## src/rtl/gru_hidden_update_scheduler.sv

```systemverilog
// Walks one shared GRU h_t element unit over all hidden elements of a step:
// fetch z/n/h_prev, issue, wait for the result, write h_t, then the next index.
module gru_hidden_update_scheduler #(
  parameter int unsigned DATA_WIDTH     = 16,
  parameter int unsigned FRAC_BITS      = 8,
  parameter int unsigned HIDDEN_SIZE    = 8,
  parameter int unsigned IDX_W          = (HIDDEN_SIZE > 1) ? $clog2(HIDDEN_SIZE) : 1,
  parameter int unsigned TIMEOUT_CYCLES = 8
) (
  input  logic                  clk,
  input  logic                  rst,
  input  logic                  start,
  input  logic                  abort,
  output logic                  busy,
  output logic                  done,
  output logic                  err,
  output logic                  rd_en,
  output logic [IDX_W-1:0]      rd_addr,
  input  logic [DATA_WIDTH-1:0] z_rd_data,
  input  logic [DATA_WIDTH-1:0] n_rd_data,
  input  logic [DATA_WIDTH-1:0] hprev_rd_data,
  output logic                  elem_valid_in,
  output logic [DATA_WIDTH-1:0] elem_z,
  output logic [DATA_WIDTH-1:0] elem_n,
  output logic [DATA_WIDTH-1:0] elem_h_prev,
  input  logic                  elem_valid_out,
  input  logic [DATA_WIDTH-1:0] elem_h,
  output logic                  wr_en,
  output logic [IDX_W-1:0]      wr_addr,
  output logic [DATA_WIDTH-1:0] wr_data
);

  localparam int unsigned TO_W = (TIMEOUT_CYCLES > 1) ? $clog2(TIMEOUT_CYCLES) : 1;
  localparam logic [IDX_W-1:0] LAST_IDX = IDX_W'(HIDDEN_SIZE - 1);
  localparam logic [TO_W-1:0]  TO_LAST  = TO_W'(TIMEOUT_CYCLES - 1);

  // Data format is carried bit-exact; fractional bits must fit inside the word.
  if (FRAC_BITS > DATA_WIDTH || HIDDEN_SIZE < 1 || TIMEOUT_CYCLES < 3) begin : g_bad_params
    $error("gru_hidden_update_scheduler: illegal parameter combination");
  end

  typedef enum logic [2:0] {
    S_IDLE, S_FETCH, S_ISSUE, S_WAIT, S_WRITE, S_DONE
  } state_t;

  state_t           state;
  logic [IDX_W-1:0] idx;
  logic [TO_W-1:0]  wait_cnt;

  // Read data arrives the cycle after rd_en, which is exactly the ISSUE cycle.
  assign elem_z      = z_rd_data;
  assign elem_n      = n_rd_data;
  assign elem_h_prev = hprev_rd_data;

  always_ff @(posedge clk or posedge rst) begin
    if (rst) begin
      state         <= S_IDLE;
      idx           <= '0;
      wait_cnt      <= '0;
      busy          <= 1'b0;
      done          <= 1'b0;
      err           <= 1'b0;
      rd_en         <= 1'b0;
      rd_addr       <= '0;
      elem_valid_in <= 1'b0;
      wr_en         <= 1'b0;
      wr_addr       <= '0;
      wr_data       <= '0;
    end else begin
      rd_en         <= 1'b0;
      elem_valid_in <= 1'b0;
      wr_en         <= 1'b0;
      done          <= 1'b0;
      if (state != S_IDLE && abort) begin
        state <= S_IDLE;
        idx   <= '0;
        busy  <= 1'b0;
      end else begin
        case (state)
          S_IDLE: begin
            if (start && !abort) begin
              state   <= S_FETCH;
              idx     <= '0;
              err     <= 1'b0;
              busy    <= 1'b1;
              rd_en   <= 1'b1;
              rd_addr <= '0;
            end
          end
          S_FETCH: begin
            state         <= S_ISSUE;
            elem_valid_in <= 1'b1;
          end
          S_ISSUE: begin
            state    <= S_WAIT;
            wait_cnt <= '0;
          end
          S_WAIT: begin
            if (elem_valid_out) begin
              state   <= S_WRITE;
              wr_en   <= 1'b1;
              wr_addr <= idx;
              wr_data <= elem_h;
            end else if (wait_cnt == TO_LAST) begin
              state <= S_IDLE;
              idx   <= '0;
              err   <= 1'b1;
              busy  <= 1'b0;
            end else begin
              wait_cnt <= wait_cnt + TO_W'(1);
            end
          end
          S_WRITE: begin
            if (idx == LAST_IDX) begin
              state <= S_DONE;
              done  <= 1'b1;
            end else begin
              state   <= S_FETCH;
              idx     <= idx + IDX_W'(1);
              rd_en   <= 1'b1;
              rd_addr <= idx + IDX_W'(1);
            end
          end
          S_DONE: begin
            state <= S_IDLE;
            idx   <= '0;
            busy  <= 1'b0;
          end
          default: begin
            state <= S_IDLE;
            idx   <= '0;
            busy  <= 1'b0;
          end
        endcase
      end
    end
  end

endmodule

```

## config.mk

```make
export PLATFORM = asap7
export DESIGN_NAME = gru_hidden_update_scheduler
export DESIGN_NICKNAME = d
export VERILOG_FILES = /design/src/rtl/gru_hidden_update_scheduler.sv
export SDC_FILE = /design/constraint.sdc
export NUM_CORES = 1
export LEC_CHECK = 0
export BUFFER_PORTS_ARGS = -buffer_cell BUFx2_ASAP7_75t_R
export CAP_MARGIN = 0
export CORE_ASPECT_RATIO = 1.5
export CORE_MARGIN = 2.5
export CORE_UTILIZATION = 49
export CORNER = BC
export CTS_CLUSTER_DIAMETER = 8
export DETAILED_ROUTE_END_ITERATION = 10
export PLACE_DENSITY = 0.89
export SLEW_MARGIN = 20
export SYNTH_ARGS = -nofsm -noshare
export SYNTH_HDL_FRONTEND = slang
export SYNTH_SLANG_ARGS = --single-unit
```

## constraint.sdc

```tcl
# times in ps, capacitances in fF
create_clock -name clk -period 260 [get_ports clk]
set_input_delay 13 -clock clk [delete_from_list [all_inputs] [get_ports clk]]
set_output_delay 13 -clock clk [all_outputs]
set_load 0.5 [all_outputs]
```

==> results of run 1 <==
-- registers in the layout, indices dropped and copies added (netlist names) --
register,flops
busy,1
done,1
elem_valid_in,1
err,1
idx,3
rd_addr,3
rd_en,1
state,3
wait_cnt,3
wr_addr,3
wr_data,16
wr_en,1
-- critical path, stage by stage (launching register included) --
cell and delay (ps):
DFFASRHQNx1 62, INVx3 15, AND4x2 40, BUFx3 28, NAND2x2 7, AND3x2 19, AOI22x1 12
-- worst paths after layout --
kind / startpoint / end / slack, ps / depth (start not counted)
min in group clk: start / busy / 5 / 4
setup reg to reg: state[1] / idx[0] / 59 / 6
hold / removal: rst / rd_en / 2 / 4
hold reg to reg: rd_addr[0] / rd_addr[0] / 39 / 1
max in group asynchronous: rst / err / 196 / 5
setup / recovery: state[1] / idx[0] / 59 / 6
-- per-layer routing --
layer	vias up	routed length (um)	global-route usage	part of all wire
M1	790	-	-	-
M3	143	310	0.0948	0.50
M4	99	65	0.0161	0.11
M7	-	0	0	0
M6	0	2	0.00417	0.0032
M2	1098	199	0.0880	0.32
M5	18	38	0.0185	0.062
-- kinds of logic (layout without fill, tap and decap cells) --
family                    Yosys count  in the layout  share of synthesized area
AOI/OAI and AO/OA                  61             61                      0.209
other                               1             37                    0.00145
DFF                                37             37                      0.466
xor gates and xnor gates            2              2                     0.0107
and+or+nand+nor                    33             33                      0.107
buffers and inverters              97            134                      0.206
-- stage by stage --
step	utilization	instances	power, uW	hold slack [ps]
after floorplan	-	267	450	17.9
after global placement	0.570	329	506	21.9
after global routing	0.626	372	654	1.83
after detailed placement	0.570	329	510	21.9
final	0.626	372	629	2.31
after CTS	0.626	372	632	0.879
-- final cells by class --
cell class                      instances  share of cell area
Sequential cell                        37               0.386
Multi-Input combinational cell         96               0.271
Timing Repair Buffer                   87               0.176
Tap cell                               68              0.0546
Inverter                               40              0.0510
Tie cell                               37              0.0446
Clock buffer                            7              0.0169
-- cells in the mapped netlist, types with 2 or more instances --
| cell | instances | share of area |
|---|---|---|
| AO21x2 | 2 | 0.0068 |
| BUFx3 | 5 | 0.015 |
| DFFASRHQNx1 | 37 | 0.47 |
| AND4x1 | 2 | 0.0068 |
| INVx1 | 36 | 0.052 |
| OA21x2 | 24 | 0.081 |
| OAI22x1 | 3 | 0.015 |
| NOR2x1 | 5 | 0.015 |
| AND3x1 | 8 | 0.023 |
| AO21x1 | 24 | 0.070 |
| AND2x2 | 2 | 0.0058 |
| NAND2x1 | 4 | 0.012 |
| AOI22x1 | 2 | 0.0097 |
| BUFx2 | 50 | 0.12 |
| AOI21x1 | 3 | 0.012 |
| OR2x2 | 2 | 0.0058 |
| OR3x1 | 4 | 0.012 |
| XNOR2x2 | 2 | 0.011 |
| INVx2 | 2 | 0.0039 |
-- where the power goes --
| group | leakage (uW) | switching [uW] | internal (uW) |
|---|---|---|---|
| Combinational | 0.0118 | 102 | 146 |
| Sequential | 0.00403 | 28.4 | 238 |
| Clock | 0.000413 | 66.1 | 48.1 |
-- what timing repair did --
item / 4_1_cts / 5_1_grt
hold buffers: 36 / 0
endpoints found under the setup margin: 0 / 0
endpoints found under the hold margin: 23 / 0
==> flow_summary.ini, run 1 <==
[run_status]
outcome = complete, no violations

[grt]
grt_overflow = 0
grtUsageTotal = 0.0454
grt_pass1_vias = 2038
grt_max_degree = 33
grt_pass1_wl_um = 978

[power_and_ir_drop]
vdd_drop_max_mv = 2.99
power.density_nw_per_um2 = 17300
p_leak_uw = 0.0162

[floorplan]
die_width_um = 11.4
start_util = 0.519
die_area_um2 = 166
die_y_um = 14.6
ios = 145
core_area_um2 = 58.0
row_count = 34

[clocking]
cts_buffer_depth = 2
clk_latency_ps = 38
cts-buffers-inserted = 5
cts_sinks = 37
htree_levels = 2
cts_setup_buffers = 0
ctsResizeCount = 0
clk_pin_slew_ps = 24
cts_tree = built
cts.root.buffer_cell = BUFx2

[hold_path]
worst_hold_path_type = primary input to async pin

[finish]
final_common_cell = BUFx2
register_area_um2 = 14.0
syn2layout_area_growth_pct = 20.6
final_nets = 373
layout_common_cells = BUFx2, DFFASRHQNx1, TIEHIx1, INVx1
multi_input_area_um2 = 9.83
post-route-cell-area_um2 = 36.3
drive_gt1_frac = 0.454
antenna_cells = 0
nFillCells = 298

[job]
maxCapViolCount = 0

[yosys]
synthArstFlopShare = 1.00
synth_warnings = 1
synthFlopType = DFFASRHQNx1
syn_area_um2 = 30.1
syn-instance-count = 231
ys_ff_latch = 37
yosysUniqueCellTypes = 33
syn_area_per_cell_um2 = 0.130
synth_seq_area_share = 0.466

[sta]
tightestPinTransition_ps = 82.8
fmax_mhz = 4970
setup_viol = 0
rsz0062_at_grt = no
fin_crit_ps = 201
setup_tns_ps = 0
maxSlewViolCount = 0
setup_slack_ps = 58.8
clock-skew-final_ps = 3.33
hold_viol = 0
timing.final.crit_share = 0.774
relSlewSlack = 0.741

[setup_path]
end_kind = register
crit_path_max_fanout = 14
worstSetupPathType = register to register
cp_data_required_time_ps = 283
cp-start-kind = register
critPathArrivalTime_ps = 224

[detailed_routing]
routed_wirelength_um = 617
vias_per_cell = 5.77
wl_per_cell_um = 1.66
drt_pass1_iterations = 2
drtIter0Drc = 36
vias = 2148
post-route-drc-count = 0
detail-route-antenna-nets = 0

[placed_design]
pre_cts_ws_ps = 65.2
io_buffers = 48
placedInstanceArea_um2 = 33.1
dp_hpwl_um = 459
place_congestion = 0.515
(Power assumes the default switching activity.)
==> run 2: changes to the inputs <==
Settings changed: CORE_UTILIZATION 49 to 45, PLACE_DENSITY 0.89 to 0.83.
Clock period 260 ps to 190 ps, I/O delays scaled along.
==> flow_summary.ini, run 2 (synthesized netlist as in run 1, its figures left out) <==
[sta]
rsz0062_at_grt = no
fmax_mhz = 5570
maxSlewViolCount = 0
fin_crit_ps = 179
timing.final.crit_share = 0.945
setup_viol = 0
tightestPinTransition_ps = 88.2
setup_tns_ps = 0
clock-skew-final_ps = 3.34
relSlewSlack = 0.724
whs_ps = 2.87
hold_viol = 0

[finish]
nFillCells = 330
final_common_cell = BUFx2
fin_cells = 386
multi_input_area_um2 = 9.83
register_area_um2 = 14.0
final_nets = 382
syn2layout_area_growth_pct = 24.2
largest_reg_flops = 16
drive_gt1_frac = 0.471
antenna_cells = 0
post-route-cell-area_um2 = 37.4
layout_common_cells = BUFx2, DFFASRHQNx1, TIEHIx1, INVx1
largest-register = wr_data

[power_and_ir_drop]
vdd_drop_max_mv = 4.47
pwr-share-clk = 0.199
comb_power_share = 0.404
power.internal_uw = 612
power.density_nw_per_um2 = 23800
switching_power_uw = 279
p_leak_uw = 0.0176
seq_power_share = 0.397
p_sw_frac = 0.313

[placed_design]
place_inst = 341
place_congestion = 0.498
placedInstanceArea_um2 = 33.9
dp_hpwl_um = 487
io_buffers = 48

[hold_path]
worst_hold_path_type = primary input to async pin

[detailed_routing]
post-route-drc-count = 0
drt_pass1_iterations = 4
m2_length_um = 199
wl_per_cell_um = 1.61
drtIter0Drc = 3
m4_length_um = 58
vias_per_cell = 5.60
vias = 2163
detail-route-antenna-nets = 0
wl_m3_um = 309
routed_wirelength_um = 620

[setup_path]
reg2reg_to = idx[0]
worst_path_max_delay_cell = DFFASRHQNx1
worstSetupPathType = register to register
critical_path.max_stage_delay_ps = 52
end_kind = register
worstReg2RegStart = state[1]
rrSetupSlack_ps = 11
crit_chain = INVx3, AND4x2, BUFx6f, NAND2x2, AND3x2, AOI22x1
critPathArrivalTime_ps = 205
cp-start-kind = register
crit_path_max_fanout = 15
cp_data_required_time_ps = 215
worstRegToRegCells = 6

[grt]
grt_pass1_wl_um = 988
grt_max_degree = 38
m3_usage = 0.0929
grt_overflow = 0
gr-usage-m2 = 0.0751
m4_usage = 0.0203
busiest_layer = M3
grtUsageTotal = 0.0435
grt_pass1_vias = 2068

[clocking]
cts_tree = built
clk_latency_ps = 39
cts-buffers-inserted = 5
htree_levels = 2
clk_pin_slew_ps = 26
cts_buffer_depth = 2
cts.root.buffer_cell = BUFx2
cts_sinks = 37

[floorplan]
start_util = 0.470
row_count = 36
die_width_um = 11.7
die_area_um2 = 175
ios = 145
die_y_um = 15.0
core_area_um2 = 64.0

[run_status]
outcome = complete, no violations

[job]
maxCapViolCount = 0
run 2: timing repair:
| action | 4_1_cts | 5_1_grt |
|---|---|---|
| setup buffers | 0 | 0 |
| hold endpoints to repair | 57 | 0 |
| gates resized for setup | 0 | 0 |
| hold buffers | 37 | 0 |
run 2: cell type report:
class	instances	share of cell area
Clock inverter	2	0.00390
Tie cell	37	0.0433
Tap cell	72	0.0562
Inverter	40	0.0495
Multi-Input combinational cell	96	0.263
Clock buffer	6	0.0160
Timing Repair Buffer	96	0.193
Sequential cell	37	0.375
run 2: worst max-delay path by stage:
stage	from	end	cells past startpoint
global placement	state[1]	idx[0]	6
floorplan	state[1]	wait_cnt[1]	5
global route	state[1]	idx[0]	6
finish	state[1]	idx[0]	6
CTS	state[1]	idx[0]	6
detailed placement	state[1]	idx[0]	6
run 2: through the flow:
stage          utilization  power [uW]  worst slack (ps)
5_1_grt              0.584         928              4.96
3_5_place_dp         0.530         709              15.2
6_report             0.584         891              10.5
3_3_place_gp         0.530         703              17.8
4_1_cts              0.584         899              11.1
2_1_floorplan            -         616              17.9
run 2: layer usage:
| metal | part of all wire | vias up |
|---|---|---|
| M1 | - | 809 |
| M2 | 0.32 | 1127 |
| M3 | 0.50 | 100 |
| M4 | 0.094 | 111 |
| M5 | 0.079 | 16 |
| M6 | 0.0048 | 0 |
| M7 | 0 | - |
run 2: worst max-delay path: cells and delay by family, from the launching register on:
kind                   cells  cell delay [ps]
and+or+nand+nor            3               64
DFF                        1               52
buffers and inverters      2               35
AOI/OAI and AO/OA          1               12
run 2: power groups by stage:
stage | sequential [uW] | clock [uW] | combinational, uW
final | 354 | 177 | 360
after CTS | 354 | 180 | 366
after detailed placement | 361 | 0 | 348
after global placement | 360 | 0 | 343
after global routing | 357 | 187 | 383
after floorplan | 360 | 0 | 256
==> run 3: changes to the inputs <==
Settings changed: CELL_PAD_IN_SITES_DETAIL_PLACEMENT from default to 1, CELL_PAD_IN_SITES_GLOBAL_PLACEMENT from default to 1, CORE_UTILIZATION 45 to 33, TNS_END_PERCENT from default to 100.
Clock period 190 ps to 180 ps, I/O delays scaled along.
==> flow_summary.ini, run 3 (synthesized netlist as in run 1, its figures left out) <==
[setup_path]
worstRegToRegCells = 5
worstReg2RegStart = state[0]
critPathArrivalTime_ps = 211
cp-startpoint = state[0]
cp_data_required_time_ps = 218
end_kind = register
worstSetupPathType = register to register
cp-start-kind = register
reg2reg_to = wr_data[10]
crit_path_max_fanout = 13
rrSetupSlack_ps = 8

[sta]
relSlewSlack = 0.685
rsz0062_at_grt = no
fmax_mhz = 5800
setup_viol = 0
hold_viol = 3
whs_ps = -0.617
maxSlewViolCount = 0
timing.final.crit_share = 0.958
fin_crit_ps = 172
tightestPinTransition_ps = 101
clock-skew-final_ps = 2.07
setup_tns_ps = 0

[detailed_routing]
vias = 2182
routed_wirelength_um = 674
drtIter0Drc = 41
wl_per_cell_um = 1.67
post-route-drc-count = 0
vias_per_cell = 5.41
drt_pass1_iterations = 4
detail-route-antenna-nets = 0

[finish]
antenna_cells = 0
largest_reg_flops = 16
largest-register = wr_data
final_common_cell = BUFx2
layout_common_cells = BUFx2, DFFASRHQNx1, TIEHIx1, INVx1
final_nets = 387
syn2layout_area_growth_pct = 27.3
drive_gt1_frac = 0.480
nFillCells = 601

[grt]
grt_pass1_wl_um = 1070
grt_max_degree = 38
grt_pass1_vias = 2125
grt_overflow = 0
grtUsageTotal = 0.0386

[hold_path]
worst_hold_path_type = primary input to async pin

[placed_design]
dp_hpwl_um = 517
io_buffers = 48
place_congestion = 0.504

[clocking]
cts_tree = built
cts_sinks = 37
htree_levels = 2
ctsResizeCount = 0
clk_latency_ps = 41
clk_pin_slew_ps = 16
cts_buffer_depth = 2
cts.root.buffer_cell = BUFx4
cts-buffers-inserted = 5

[floorplan]
die_area_um2 = 214
ios = 145
start_util = 0.344
row_count = 42
die_width_um = 12.8
core_area_um2 = 87.6
die_y_um = 16.7

[power_and_ir_drop]
finalPower_uw = 962
power.density_nw_per_um2 = 25100
vdd_drop_max_mv = 5.62
p_leak_uw = 0.0183

[job]
maxCapViolCount = 0

[run_status]
outcome = complete, but fails checks
violations = negative hold slack
## run 3: cell types whose count changed in the layout (fill, tap and decap cells not counted)
cell / delta
BUFx12: -1
BUFx8: +1
BUFx2: -3
BUFx3: +3
BUFx6f: +1
INVx3: -1
BUFx4: +5
## run 3: metrics by stage
stage | setup WS, ps | area, um2 | cells | utilization | hold slack [ps]
after detailed placement | 9.86 | 34.7 | 357 | 0.396 | 18.0
after global placement | 11.5 | 34.7 | 357 | 0.396 | 18.0
final | 7.55 | 38.3 | 403 | 0.437 | -0.617
after floorplan | 7.88 | 31.7 | 267 | - | 13.9
after CTS | 7.67 | 38.3 | 403 | 0.437 | 2.68
after global routing | 1.35 | 38.3 | 403 | 0.437 | 0.559
## run 3: area by class of cell
class                           count  area [um2]  share of cell area
Sequential cell                    37        14.0               0.366
Multi-Input combinational cell     96        9.83               0.257
Timing Repair Buffer              101        7.70               0.201
Tap cell                           84        2.45              0.0640
Inverter                           40        1.85              0.0483
Tie cell                           37        1.62              0.0423
Clock buffer                        7       0.758              0.0198
Clock inverter                      1      0.0729             0.00190
## run 3: worst max path at each step
stage,to,slack [ps],cells after the start
after global routing,idx[0],1,6
after global placement,idx[0],12,6
after floorplan,wait_cnt[1],8,5
after CTS,wr_data[7],8,5
final,wr_data[10],8,5
after detailed placement,wr_data[4],10,5
## run 3: worst max-delay path, stage by stage, from the launching register on
cell	delay, ps
DFFASRHQNx1	46
INVx2	12
AND4x2	39
NAND2x1	21
BUFx3	27
OA21x2	21
## run 3: layer usage
| layer | global-route usage | wire, um | up-vias | part of all wire |
|---|---|---|---|---|
| M2 | 0.0736 | 233 | 1152 | 0.35 |
| M3 | 0.0798 | 340 | 93 | 0.50 |
| M6 | 0.00115 | 1 | 0 | 0.0015 |
| M7 | 0 | 0 | - | 0 |
| M4 | 0.0174 | 60 | 106 | 0.089 |
| M1 | - | - | 819 | - |
| M5 | 0.0162 | 39 | 12 | 0.058 |
## run 3: what timing repair did
item,4_1_cts,5_1_grt
setup buffers,0,0
hold endpoints to repair,58,0
hold buffers,38,0
## run 3: power breakdown
group / switching (uW) / total [uW] / internal [uW]
logic: 162 / 385 / 223
clock network: 101 / 203 / 101
registers: 28.6 / 374 / 346
total: 292 / 962 / 670
